**config.mk**
```make
export PLATFORM = ihp-sg13g2
export DESIGN_NAME = hex_msg_reader
export DESIGN_NICKNAME = d
export VERILOG_FILES = /design/src/rtl/hex_msg_reader.sv
export SDC_FILE = /design/constraint.sdc
export NUM_CORES = 1
export LEC_CHECK = 0
export BUFFER_PORTS_ARGS = -buffer_cell sg13g2_buf_4
export CORE_MARGIN = 24
export CORE_UTILIZATION = 53
export CTS_CLUSTER_DIAMETER = 80
export DETAILED_ROUTE_END_ITERATION = 8
export HOLD_SLACK_MARGIN = 0.03
export MAX_ROUTING_LAYER = Metal4
export PLACE_DENSITY = 0.82
export SYNTH_ARGS = -nofsm -noshare
export SYNTH_HDL_FRONTEND = slang
export SYNTH_SLANG_ARGS = --single-unit
```
**constraint.sdc**
```tcl
create_clock -name CLOCK_50 -period 2.2 [get_ports CLOCK_50]
set_clock_uncertainty 0.1 [all_clocks]
set_input_delay 0.22 -clock CLOCK_50 [delete_from_list [all_inputs] [get_ports CLOCK_50]]
set_output_delay 0.22 -clock CLOCK_50 [all_outputs]
set_load 0.02 [all_outputs]
```
**src/rtl/hex_msg_reader.sv**
```systemverilog
// rtl/hex_msg_reader.sv - decodes a 7-segment frame back to letter codes, HEX3 first, over valid/ready
// Optional: define HEX_MSG_READER_SKIP_BLANK_EN to drop blank digits from the stream.
module hex_msg_reader #(
  parameter int NUM_DIGITS = 4
) (
  input  logic                    CLOCK_50,
  input  logic [0:1]              KEY,
  input  logic [7*NUM_DIGITS-1:0] seg_frame,
  output logic [0:5]              code_out,
  output logic                    code_valid,
  input  logic                    code_ready,
  output logic                    code_err,
  output logic [1:0]              digit_idx,
  output logic                    busy,
  output logic                    done
);

  typedef enum logic [1:0] {IDLE, SEND, DONE} state_t;

  localparam logic [1:0] LAST_IDX = 2'(NUM_DIGITS - 1);

  state_t                  state, state_nx;
  logic                    key_q;
  logic                    start;
  logic [7*NUM_DIGITS-1:0] snap, snap_nx;
  logic [0:5]              code_nx;
  logic                    err_nx, valid_nx;
  logic [1:0]              idx_nx;
  logic                    load;
  logic [7*NUM_DIGITS-1:0] load_src;
  logic [1:0]              load_idx;
  logic [6:0]              dec;

  // Result is {err, code}; segment bit 0 is 'a', table patterns are written a..g.
  function automatic logic [6:0] decode(input logic [6:0] d);
    logic [6:0] p;
    p = {d[0], d[1], d[2], d[3], d[4], d[5], d[6]};
    case (p)
      7'b0001000: decode = {1'b0, 6'b100000};
      7'b1100000: decode = {1'b0, 6'b110000};
      7'b0110001: decode = {1'b0, 6'b100100};
      7'b1000010: decode = {1'b0, 6'b100110};
      7'b0110000: decode = {1'b0, 6'b100010};
      7'b0111000: decode = {1'b0, 6'b110100};
      7'b0100000: decode = {1'b0, 6'b110110};
      7'b1001000: decode = {1'b0, 6'b110010};
      7'b1001111: decode = {1'b0, 6'b010100};
      7'b1000011: decode = {1'b0, 6'b010110};
      7'b1110001: decode = {1'b0, 6'b111000};
      7'b0101011: decode = {1'b0, 6'b101100};
      7'b1101010: decode = {1'b0, 6'b101110};
      7'b0000001: decode = {1'b0, 6'b101010};
      7'b0011000: decode = {1'b0, 6'b111100};
      7'b0001100: decode = {1'b0, 6'b111110};
      7'b1111010: decode = {1'b0, 6'b111010};
      7'b0100100: decode = {1'b0, 6'b011100};
      7'b1000001: decode = {1'b0, 6'b101001};
      7'b1100011: decode = {1'b0, 6'b111001};
      7'b1010101: decode = {1'b0, 6'b011111};
      7'b1000100: decode = {1'b0, 6'b101111};
      7'b0010010: decode = {1'b0, 6'b101011};
      7'b1111111: decode = 7'b0000000;
      default:    decode = {1'b1, 6'b111111};
    endcase
  endfunction

  assign start = key_q & ~KEY[0];
  assign busy  = (state != IDLE);
  assign done  = (state == DONE);

  always_comb begin
    state_nx = state;
    snap_nx  = snap;
    code_nx  = code_out;
    err_nx   = code_err;
    valid_nx = code_valid;
    idx_nx   = digit_idx;
    load     = 1'b0;
    load_src = snap;
    load_idx = digit_idx;
    dec      = 7'd0;
    case (state)
      IDLE: begin
        if (start) begin
          snap_nx  = seg_frame;
          load     = 1'b1;
          load_src = seg_frame;
          load_idx = LAST_IDX;
          state_nx = SEND;
        end
      end
      SEND: begin
        // code_valid low in SEND only happens while stepping over blank digits
        if (!code_valid || code_ready) begin
          if (digit_idx != 2'd0) begin
            load     = 1'b1;
            load_idx = digit_idx - 2'd1;
          end else begin
            valid_nx = 1'b0;
            state_nx = DONE;
          end
        end
      end
      DONE: begin
        state_nx = IDLE;
        idx_nx   = LAST_IDX;
      end
      default: state_nx = IDLE;
    endcase
    if (load) begin
      dec     = decode(load_src[7*int'(load_idx) +: 7]);
      code_nx = dec[5:0];
      err_nx  = dec[6];
      idx_nx  = load_idx;
`ifdef HEX_MSG_READER_SKIP_BLANK_EN
      valid_nx = (dec != 7'd0);
`else
      valid_nx = 1'b1;
`endif
    end
  end

  always_ff @(posedge CLOCK_50) begin
    if (!KEY[1]) begin
      state      <= IDLE;
      key_q      <= 1'b1;
      snap       <= '0;
      code_out   <= 6'b000000;
      code_err   <= 1'b0;
      code_valid <= 1'b0;
      digit_idx  <= LAST_IDX;
    end else begin
      state      <= state_nx;
      key_q      <= KEY[0];
      snap       <= snap_nx;
      code_out   <= code_nx;
      code_err   <= err_nx;
      code_valid <= valid_nx;
      digit_idx  <= idx_nx;
    end
  end

endmodule
```
==> summary.md, run 1 <==
| Metric | Value |
|---|---|
| Max_cap viols | `0` |
| Synth top area cells | `dfrbpq_1, a21oi_1, nand2_1` |
| Pleak | `around 190 nW` |
| Drt wl/cell | `~23 µm` |
| Final worst-path cycle share | `1.026` |
| R2r setup slk | `-0.06 ns` |
| Register share of total power | `0.553` |
| Worst setup path class | `reg -> reg` |
| CP Max Fanout | `5` |
| P_sw | `0.0005071 W` |
| Clock Power Share | `0.177` |
| Commonest cells after routing, fill and taps aside | `buf_1, nand2_1, buf_4` |
| RSZ-0062 raised after global routing | `yes` |
| Register area share after synthesis | `0.3948` |
| ANT nets after route | `0` |
| Post-Syn Area | `5088 µm²` |
| Final hold violations | `0` |
| Ports | `44` |
| FMAX | `0.4432 GHz` |
| # setup viols final | `3` |
| Remaining global-route overflow | `0` |
| First drt pass iteration count | `5` |
| First-pass GRT wire length | `about 19000 µm` |
| Cell-internal power | `0.001466 W` |
| Initial antenna violation count | `0` |
| Switch share | `0.2570` |
| Worst-Margin Slew | `~0.24 ns` |
| Crit start category | `flip-flop` |
| Slew headroom | `0.9044` |
| DRC errors left | `0` |
| TritonCTS Sinks | `just over 40` |
| CTS Buffer Depth | `2` |
| DP Area | `6385 µm²` |
| Vias/cell | `6.140` |
| Nets@finish | `586` |
| # Taps | `0` |
| Clk pin slew, worst setup/hold paths | `0.05 ns` |
| Failing checks | `setup timing` |
| Max-fanout violation count | `0` |
| Total CTS buffers | `9` |
| Clock root buffer | `buf_4` |
| Die Y | `approximately 150 µm` |
| Yosys reg bits | `41` |
| Pins Over Slew Limit | `0` |
| Combinational Power Share | `0.269` |
| Largest net degree at the start of global routing | `9` |
| Synth top area share | `0.3948` |
| FP Rows | `25` |
| TritonCTS clock tree | `done` |
| Via count | `between 3000 and 4000` |
| Fin worst setup slack | `-0.05622 ns` |
| Full die area | `21310 µm²` |
| # diodes | `0` |
| Dpl hpwl | `roughly 9500 µm` |
| Hold/Removal Path Class | `in -> reg` |
| Worst EP arrival | `approximately 2.3 ns` |
| Vias in the first global route | `3155` |
| GRT Total Usage | `0.1060` |
| Die extent in x | `about 150 µm` |
| Pwr/cell area | `282.9 nW/µm²` |
| Status | `finished with violations` |
| Core ar. | `9253 µm²` |
| Worst VDD drop | `~0.0059 V` |
| Largest area contributor in the netlist | `dfrbpq_1` |
| Share of cells above drive strength 1 | `0.1735` |
| Primary FF master, synth | `dfrbpq_1` |
| Latest clock arrival within the worst-skew pair | `0.24 ns` |
| Setup crit end kind | `flip-flop` |
| Fin area | `between 6000 and 7000 µm²` |
| Synth warn | `1` |
| Routed wire length | `12910 µm` |
| Starting Density | `0.5498` |
| Tmin final | `around 2.3 ns` |
| Area growth from synthesis to layout | `37.09%` |
| Post-Layout Cell Count | `559` |
| Placed Cells | `about 500` |
| Commonest non-fill, non-tap cell in the layout | `buf_1` |
| PortBufs | `43` |
| Avg Cell Area, Syn | `13.64 µm²` |
| H-tree Lvls | `3` |
| Cell variety after synth | `34` |
| Hold Slack | `0.04830 ns` |
| GPL Wtd Cong | `0.6231` |
| Synthesized instance count | `roughly 370` |
| Initial DRC count | `~220` |
| Worst Path Required | `2.21 ns` |
-- final cells by class --
| class | count | area, µm² |
|---|---|---|
| multi-input combinational | 290 | 2838 |
| fill | 423 | 2279 |
| sequential | 41 | 2012 |
| timing repair buffer | 155 | 1566 |
| tie | 41 | 297.6 |
| clock buffer | 9 | 130.6 |
| inverter | 16 | 92.53 |
| clock inverter | 7 | 38.10 |
-- repair_timing --
| item | CTS | global route |
|---|---|---|
| setup endpoints to repair | 5 | 6 |
| cloned | 0 | 0 |
| hold buffers | 0 | 2 |
| pin swaps | 1 | 19 |
| resized for setup | 1 | 21 |
| setup buffers | 2 | 37 |
| endpoints found under the hold margin | 0 | 2 |
-- power groups by stage --
stage          sequential [W]  combinational, W  clock [W]
2_1_floorplan         0.00111          0.000274          0
3_5_place_dp          0.00110          0.000466          0
3_3_place_gp          0.00110          0.000458          0
5_1_grt               0.00110          0.000579   0.000388
6_report              0.00109          0.000532   0.000350
4_1_cts               0.00109          0.000475   0.000354
-- stage by stage --
| step | TNS [ns] | setup WS (ns) | utilization | total power [W] |
|---|---|---|---|---|
| after floorplan | 0 | 0.1382 | - | 0.001383 |
| after global placement | -0.1149 | -0.03541 | 0.6900 | 0.001561 |
| after detailed placement | -0.4418 | -0.09713 | 0.6900 | 0.001571 |
| after CTS | 0 | 0.006026 | 0.7112 | 0.001920 |
| after global routing | -0.9312 | -0.1488 | 0.7537 | 0.002063 |
| final | -0.1285 | -0.05622 | 0.7537 | 0.001973 |
-- Yosys cell counts, types with 8 or more instances --
library cell / n
nand2_1: 58
a21oi_1: 57
dfrbpq_1: 41
o21ai_1: 35
buf_1: 17
and2_1: 15
inv_1: 15
nand3_1: 14
nand4_1: 13
nor2_1: 12
a21o_1: 11
nor3_1: 11
a22oi_1: 8
-- worst max-delay path, stage by stage, from the launching register on --
cell	delay, ns
dfrbpq_2	0.21
nor2_2	0.11
inv_4	0.06
buf_1	0.08
nor2_2	0.11
buf_2	0.13
buf_1	0.07
buf_1	0.07
buf_1	0.06
buf_1	0.06
buf_1	0.07
buf_1	0.07
buf_1	0.07
buf_1	0.07
buf_1	0.07
buf_1	0.07
buf_1	0.07
buf_1	0.07
buf_1	0.07
buf_1	0.07
buf_1	0.08
buf_1	0.07
buf_2	0.08
nand2_1	0.06
a21oi_1	0.07
-- flip-flops by register name, indices dropped and copies added (netlist names) --
signal,count
code_valid,1
snap,28
code_out,6
key_q,1
code_err,1
digit_idx,2
state,2
-- worst paths after layout --
| path | to | depth (start not counted) | from |
|---|---|---|---|
| min reg2reg | snap[12]$_SDFF_PN0_ | 2 | snap[12]$_SDFF_PN0_ |
| max reg2reg | snap[17]$_SDFF_PN0_ | 24 | state[1]$_SDFFE_PN0P_ |
| max | snap[17]$_SDFF_PN0_ | 24 | state[1]$_SDFFE_PN0P_ |
| min | snap[12]$_SDFF_PN0_ | 3 | seg_frame[12] |
-- cell families (layout without fill, tap and decap cells) --
kind of cell	count (synthesis)	after routing	synth area share
XOR/XNOR	4	4	0.01141
flip-flops	41	41	0.3948
AO/OA/AOI/OAI	118	118	0.2286
AND/OR/NAND/NOR	164	164	0.2907
buffers and inverters	41	187	0.05885
other	1	41	0.001427
multiplexers	4	4	0.01427
-- layer usage --
metal / global-route usage / wire length (µm) / vias up
Metal3: 0.1175 / 5581 / 198
Metal4: 0.002567 / 1060 / 0
Metal5: - / 0 / -
Metal1: - / - / 1684
Metal2: 0.1944 / 6265 / 1550
Power figures use the tool's default switching activity.
==> inputs of run 2 (changes only) <==
--- a/config.mk
+++ b/config.mk
@@ -13,6 +13,7 @@
 export HOLD_SLACK_MARGIN = 0.03
 export MAX_ROUTING_LAYER = Metal4
 export PLACE_DENSITY = 0.82
+export SETUP_SLACK_MARGIN = 0.05
 export SYNTH_ARGS = -nofsm -noshare
 export SYNTH_HDL_FRONTEND = slang
 export SYNTH_SLANG_ARGS = --single-unit
==> run 2 against run 1 <==
Net effect:
- the flow now finishes without violations
- wire length is 6.1% lower
- count of clock-buffer cells in the layout unchanged
- utilization shrank 1.6 points
- design area down 2.1%
- hold slack about the same
- power down 0.76%
- critical path depth is 9 lower
- non-clock buffer count decreased by 19
- clock power is essentially flat
- sequential cell count unchanged
- die area did not move
==> summary.md, run 2 (synthesis gave the netlist of run 1 again) <==
| Metric | Value |
|---|---|
| Worst EP arrival | `2.15 ns` |
| Initial DRC count | `188` |
| Dpl hpwl | `9501 µm` |
| Die extent in x | `146.0 µm` |
| Latest clock arrival within the worst-skew pair | `0.24 ns` |
| Fin area | `6829 µm²` |
| Slew headroom | `0.9024` |
| Die Y | `146.0 µm` |
| Top reg by flops | `snap` |
| Largest register FFs | `28` |
| Pins Over Slew Limit | `0` |
| DRC errors left | `0` |
| Core ar. | `9253 µm²` |
| Hold/Removal Path Class | `in -> reg` |
| Worst-Margin Slew | `0.2448 ns` |
| CP cell instances | `nand2b_2 -> o21ai_1 -> buf_4 -> buf_8 -> a21o_2 -> nand2_1 -> o21ai_1 -> buf_2 -> nand3_1 -> mux2_1 -> nand2_1 -> nand4_1 -> buf_2 -> or3_1 -> a21oi_1` |
| H-tree Lvls | `3` |
| FP Rows | `25` |
| Pwr/cell area | `286.8 nW/µm²` |
| Fin worst setup slack | `0.06099 ns` |
| Final hold violations | `0` |
| First-pass GRT wire length | `19040 µm` |
| Hold Path Sink | `snap[12]$_SDFF_PN0_` |
| Drt wl/cell | `roughly 22 µm` |
| ANT nets after route | `0` |
| FMAX | `0.4675 GHz` |
| First drt pass iteration count | `5` |
| Worst Path Required | `2.21 ns` |
| Via count | `3253` |
| Worst Hold Launch | `seg_frame[12]` |
| Nets@finish | `567` |
| Final Util | `0.7380` |
| Share of cells above drive strength 1 | `0.1815` |
| Setup crit end kind | `flip-flop` |
| Pleak | `194.3 nW` |
| Max_cap viols | `0` |
| R2r setup slk | `~0.06 ns` |
| Pre-CTS WS | `-0.09713 ns` |
| Remaining global-route overflow | `0` |
| CTS Buffer Depth | `2` |
| FF-to-FF path depth | `15` |
| Crit Reg-Reg Endpoint | `code_out[3]$_SDFFE_PN0P_` |
| # diodes | `0` |
| Total CTS buffers | `9` |
| Vias in the first global route | `about 3200` |
| Worst setup path class | `reg -> reg` |
| Critical path's top delay family | `simple AND/OR/NAND/NOR gates` |
| Regs by FF count | `snap x28, code_out x6` |
| Commonest non-fill, non-tap cell in the layout | `buf_1` |
| Hold path depth | `3` |
| DP Area | `6385 µm²` |
| Final worst-path cycle share | `0.9723` |
| Status | `complete, no violations` |
| Clock root buffer | `buf_4` |
| GRT Total Usage | `0.1063` |
| Starting Density | `0.5498` |
| Routed wire length | `12120 µm` |
| RSZ-0062 raised after global routing | `yes` |
| # Taps | `0` |
| TritonCTS clock tree | `done` |
| Area growth from synthesis to layout | `34.24%` |
| Clk pin slew, worst setup/hold paths | `0.05 ns` |
| Vias/cell | `6.024` |
| Largest net degree at the start of global routing | `9` |
| Total power | `0.001958 W` |
| Crit start category | `flip-flop` |
| GPL Wtd Cong | `0.6231` |
| Critical path buffer and inverter count | `4` |
| Initial antenna violation count | `0` |
| Full die area | `approximately 21000 µm²` |
| # setup viols final | `0` |
| Worst VDD drop | `0.006556 V` |
| Ports | `between 40 and 50` |
| TritonCTS Sinks | `41` |
| CP peak stage delay | `0.21 ns` |
| CP max-delay cell | `dfrbpq_2` |
| CP Max Fanout | `6` |
| Reg-to-reg critical path startpoint | `state[1]$_SDFFE_PN0P_` |
| Commonest cells after routing, fill and taps aside | `buf_1, nand2_1, a21oi_1, buf_4, tiehi` |
| Max-fanout violation count | `0` |
| PortBufs | `43` |
| Tmin final | `2.139 ns` |
run 2: cell types whose count changed in the layout (fill, tap and decap cells not counted), moves of 2 or more:
cell     before  now
buf_2        13   15
nand2_1      57   55
a21oi_2       4    2
a21oi_1      53   55
nand2_2       3    5
buf_1        90   70
run 2: worst min-delay path: cells and delay by family:
kind            cells  cell delay [ns]
compound gates      1             0.05
buf+inv             1             0.06
simple gates        1             0.03
run 2: how the worst max path moves through the flow:
stage,from,end,slack (ns),cells after the start
2_1_floorplan,code_valid$_SDFFE_PN0P_,code_err$_SDFFE_PN0P_,0.14,12
3_3_place_gp,KEY[0],code_err$_SDFFE_PN0P_,-0.04,14
3_5_place_dp,KEY[0],code_out[4]$_SDFFE_PN0P_,-0.1,14
4_1_cts,state[1]$_SDFFE_PN0P_,code_out[1]$_SDFFE_PN0P_,0.05,14
5_1_grt,state[1]$_SDFFE_PN0P_,code_out[1]$_SDFFE_PN0P_,-0.07,15
6_report,state[1]$_SDFFE_PN0P_,code_out[3]$_SDFFE_PN0P_,0.06,15
run 2: repair_timing:
item,4_1_cts,5_1_grt
resized for setup,7,17
pin swaps,9,20
setup endpoints to repair,6,7
setup buffers,5,16
hold endpoints to repair,0,1
hold buffers,0,1
run 2: layout make-up:
| cell class | count | area, µm² |
|---|---|---|
| inverter | 16 | 92.53 |
| clock buffer | 9 | 130.6 |
| sequential | 41 | 2012 |
| clock inverter | 7 | 38.10 |
| multi-input combinational | 290 | 2836 |
| timing repair buffer | 136 | 1422 |
| fill | 441 | 2424 |
| tie | 41 | 297.6 |
run 2: power breakdown:
part	internal, W	total [W]	switching (W)
logic	0.000231	0.000517	0.000286
registers	0.00107	0.00109	0.0000230
clock network	0.000160	0.000350	0.000189
total	0.00146	0.00196	0.000498
run 2: metal layers:
| metal | vias up | global-route usage | routed length (µm) |
|---|---|---|---|
| Metal1 | 1645 | - | - |
| Metal2 | 1460 | 0.1949 | 6083 |
| Metal3 | 148 | 0.1178 | 5319 |
| Metal4 | 0 | 0.002567 | 715 |
| Metal5 | - | - | 0 |
run 2: metrics by stage:
step                      std cells  TNS, ns  hold WS (ns)
after floorplan                 413        0        0.1773
after global placement          502  -0.1149        0.1882
after detailed placement        502  -0.4418        0.1971
after CTS                       523        0       0.04209
after global routing            540  -0.3015       0.03277
final                           540        0       0.04857
==> inputs of run 3 (changes only) <==
--- a/config.mk
+++ b/config.mk
@@ -5,6 +5,7 @@
 export SDC_FILE = /design/constraint.sdc
 export NUM_CORES = 1
 export LEC_CHECK = 0
+export ABC_AREA = 1
 export BUFFER_PORTS_ARGS = -buffer_cell sg13g2_buf_4
 export CORE_MARGIN = 24
 export CORE_UTILIZATION = 53
==> run 3 against run 2 <==
Net effect:
- synthesized cell count rose by 14%
- final cell count rose by 9.1%
- count of clock-buffer cells in the layout did not move
- power rose by 3.8%
- fmax fell by 0.58%
- non-clock buffer count fell by 12
- critical endpoint is now code_out[5]$_SDFFE_PN0P_
- largest cell class unchanged
==> summary.md, run 3 <==
| Metric | Value |
|---|---|
| Status | `complete, no violations` |
| Pre-CTS WS | `0.03373 ns` |
| P_sw | `around 0.00054 W` |
| TritonCTS clock tree | `done` |
| Die extent in x | `146.6 µm` |
| Clock root buffer | `buf_4` |
| Primary FF master, synth | `dfrbpq_1` |
| Vias in the first global route | `~2900` |
| Core ar. | `9299 µm²` |
| GPL Wtd Cong | `roughly 0.64` |
| Max-fanout violation count | `0` |
| Full die area | `21490 µm²` |
| Cell with the most instances after synthesis | `nand2_1` |
| Worst-Margin Slew | `roughly 0.28 ns` |
| Ports | `44` |
| # diodes | `0` |
| Dpl hpwl | `between 8000 and 9000 µm` |
| Synthesized instance count | `424` |
| Commonest cells in the netlist | `nand2_1, nor2_1, nand3_1` |
| Setup crit end kind | `flip-flop` |
| # Taps | `0` |
| Reg-to-reg critical path startpoint | `state[1]$_SDFFE_PN0P_` |
| Largest register FFs | `28` |
| Initial antenna violation count | `0` |
| Starting Density | `0.5540` |
| Register share of total power | `0.541` |
| Max_cap viols | `0` |
| TritonCTS Sinks | `41` |
| H-tree Lvls | `3` |
| Commonest cells after routing, fill and taps aside | `nand2_1, buf_4, buf_1` |
| Fin area | `6998 µm²` |
| Die Y | `146.6 µm` |
| Cell-internal power | `between 0.001 and 0.0015 W` |
| DP Area | `6216 µm²` |
| Routed wire length | `11950 µm` |
| Tmin final | `2.151 ns` |
| R2r setup slk | `0.05 ns` |
| Area growth from synthesis to layout | `35.86%` |
| Nets@finish | `616` |
| GRT Total Usage | `0.09855` |
| Cell variety after synth | `24` |
| Share of cells above drive strength 1 | `0.2411` |
| Worst setup path end | `code_out[5]$_SDFFE_PN0P_` |
| Pins Over Slew Limit | `0` |
| Synth top area cells | `dfrbpq_1, nand2_1, nand3_1` |
| Worst EP arrival | `~2.2 ns` |
| Clk pin slew, worst setup/hold paths | `0.05 ns` |
| Total CTS buffers | `9` |
| ANT nets after route | `0` |
| Crit Reg-Reg Endpoint | `code_out[5]$_SDFFE_PN0P_` |
| FF-to-FF path depth | `20` |
| CTS Buffer Depth | `2` |
| PortBufs | `43` |
| Synth warn | `1` |
| Synth top area share | `0.3899` |
| Switch share | `0.2645` |
| Clock Power Share | `0.169` |
| FP Rows | `25` |
| First-pass GRT wire length | `17560 µm` |
| Placed Cells | `527` |
| # setup viols final | `0` |
| Combinational Power Share | `0.290` |
| First drt pass iteration count | `5` |
| Vias/cell | `~5.4` |
| CP Max Fanout | `7` |
| Latest clock arrival within the worst-skew pair | `0.24 ns` |
| DRC errors left | `0` |
| Worst setup path class | `reg -> reg` |
| Initial DRC count | `approximately 230` |
| Register area share after synthesis | `0.3899` |
| Post-Layout Cell Count | `between 500 and 600` |
| Post-Syn Area | `between 5000 and 6000 µm²` |
| Fin worst setup slack | `0.04858 ns` |
| Hold/Removal Path Class | `in -> reg` |
| Via count | `3176` |
| Final worst-path cycle share | `0.9779` |
| Pwr/cell area | `290.4 nW/µm²` |
| Setup crit start | `state[1]$_SDFFE_PN0P_` |
| Commonest non-fill, non-tap cell in the layout | `nand2_1` |
| Slew headroom | `0.8883` |
| Worst Path Required | `2.21 ns` |
| Top reg by flops | `snap` |
| RSZ-0062 raised after global routing | `yes` |
| Avg Cell Area, Syn | `between 10 and 15 µm²` |
| Remaining global-route overflow | `0` |
| Largest area contributor in the netlist | `dfrbpq_1` |
| Largest net degree at the start of global routing | `9` |
| Final hold violations | `0` |
| Yosys reg bits | `41` |
| Total power | `0.002032 W` |
| FMAX | `~0.46 GHz` |
| Worst VDD drop | `0.002657 V` |
| Drt wl/cell | `20.29 µm` |
| Setup TNS | `0 ns` |
| Pleak | `188.2 nW` |
| Regs by FF count | `snap x28, code_out x6` |
| Crit start category | `flip-flop` |
-- run 3: cell types whose count changed after synthesis, moves of 8 or more --
cell	before	now
a21o_1	11	0
a21oi_1	57	23
and2_1	15	3
buf_1	17	7
inv_1	15	30
nand2_1	58	117
nand2_2	2	10
nand2b_1	6	36
nand3_1	14	48
nand4_1	13	2
nor2_1	12	49
o21ai_1	35	21
-- run 3: power by group through the flow --
| stage | logic, W | registers (W) | clock network, W |
|---|---|---|---|
| after floorplan | 0.000305 | 0.00112 | 0 |
| after global placement | 0.000460 | 0.00111 | 0 |
| after detailed placement | 0.000470 | 0.00111 | 0 |
| after CTS | 0.000475 | 0.00110 | 0.000350 |
| after global routing | 0.000648 | 0.00110 | 0.000386 |
| final | 0.000589 | 0.00110 | 0.000344 |
-- run 3: critical path: stages (launching register included) --
cell,delay (ns)
dfrbpq_2,0.21
nor2_2,0.05
nand2_2,0.09
buf_2,0.12
buf_8,0.08
buf_1,0.07
nand2_1,0.06
nand2_1,0.05
nand3_1,0.11
nand3_1,0.08
nand2_2,0.09
nand2_2,0.09
buf_1,0.09
nor2_2,0.06
nand2_1,0.06
nand2_2,0.08
nor2_2,0.08
nand3_1,0.15
nor2_2,0.17
nor3_2,0.08
nor2b_1,0.06
-- run 3: layout make-up --
cell class              instances  area, µm²
clock buffers                   9      130.6
clock inverters                 7      38.10
fillers                       453       2301
inverters                      32      186.9
multi-input cells             335       2945
flip-flops and latches         41       2014
tie cells                      41      297.6
repair buffers                124       1386
-- run 3: worst min path at each step --
| stage | startpoint | to | slack, ns | depth (start not counted) |
|---|---|---|---|---|
| after floorplan | snap[17]$_SDFF_PN0_ | snap[17]$_SDFF_PN0_ | 0.18 | 2 |
| after global routing | KEY[0] | key_q$_SDFF_PN1_ | 0.05 | 3 |
| after detailed placement | snap[17]$_SDFF_PN0_ | snap[17]$_SDFF_PN0_ | 0.20 | 2 |
| after global placement | snap[1]$_SDFF_PN0_ | snap[1]$_SDFF_PN0_ | 0.19 | 2 |
| final | KEY[0] | key_q$_SDFF_PN1_ | 0.06 | 3 |
| after CTS | KEY[0] | key_q$_SDFF_PN1_ | 0.05 | 3 |
-- run 3: stage by stage --
step / hold slack (ns) / utilization
2_1_floorplan: 0.1816 / -
3_3_place_gp: 0.1942 / 0.6685
3_5_place_dp: 0.2016 / 0.6685
4_1_cts: 0.05059 / 0.6882
5_1_grt: 0.04729 / 0.7526
6_report: 0.06115 / 0.7526
-- run 3: what timing repair did --
item	4_1_cts	5_1_grt
resized for setup	3	63
hold buffers	0	0
pin swaps	1	37
setup buffers	1	47
cloned	0	0
endpoints found under the setup margin	6	7
-- run 3: metal layers --
metal | wire, µm | vias to the layer above | GRT usage
Metal1 | - | 1667 | -
Metal2 | 6551 | 1389 | 0.1833
Metal3 | 4664 | 120 | 0.1081
Metal4 | 733 | 0 | 0.001275
Metal5 | 0 | - | -
-- run 3: cell families after synthesis --
family | after synthesis | synth area share
AOI/OAI and AO/OA | 46 | 0.08242
and+or+nand+nor | 289 | 0.4604
buffers and inverters | 47 | 0.06587
DFF | 41 | 0.3899
other | 1 | 0.001409
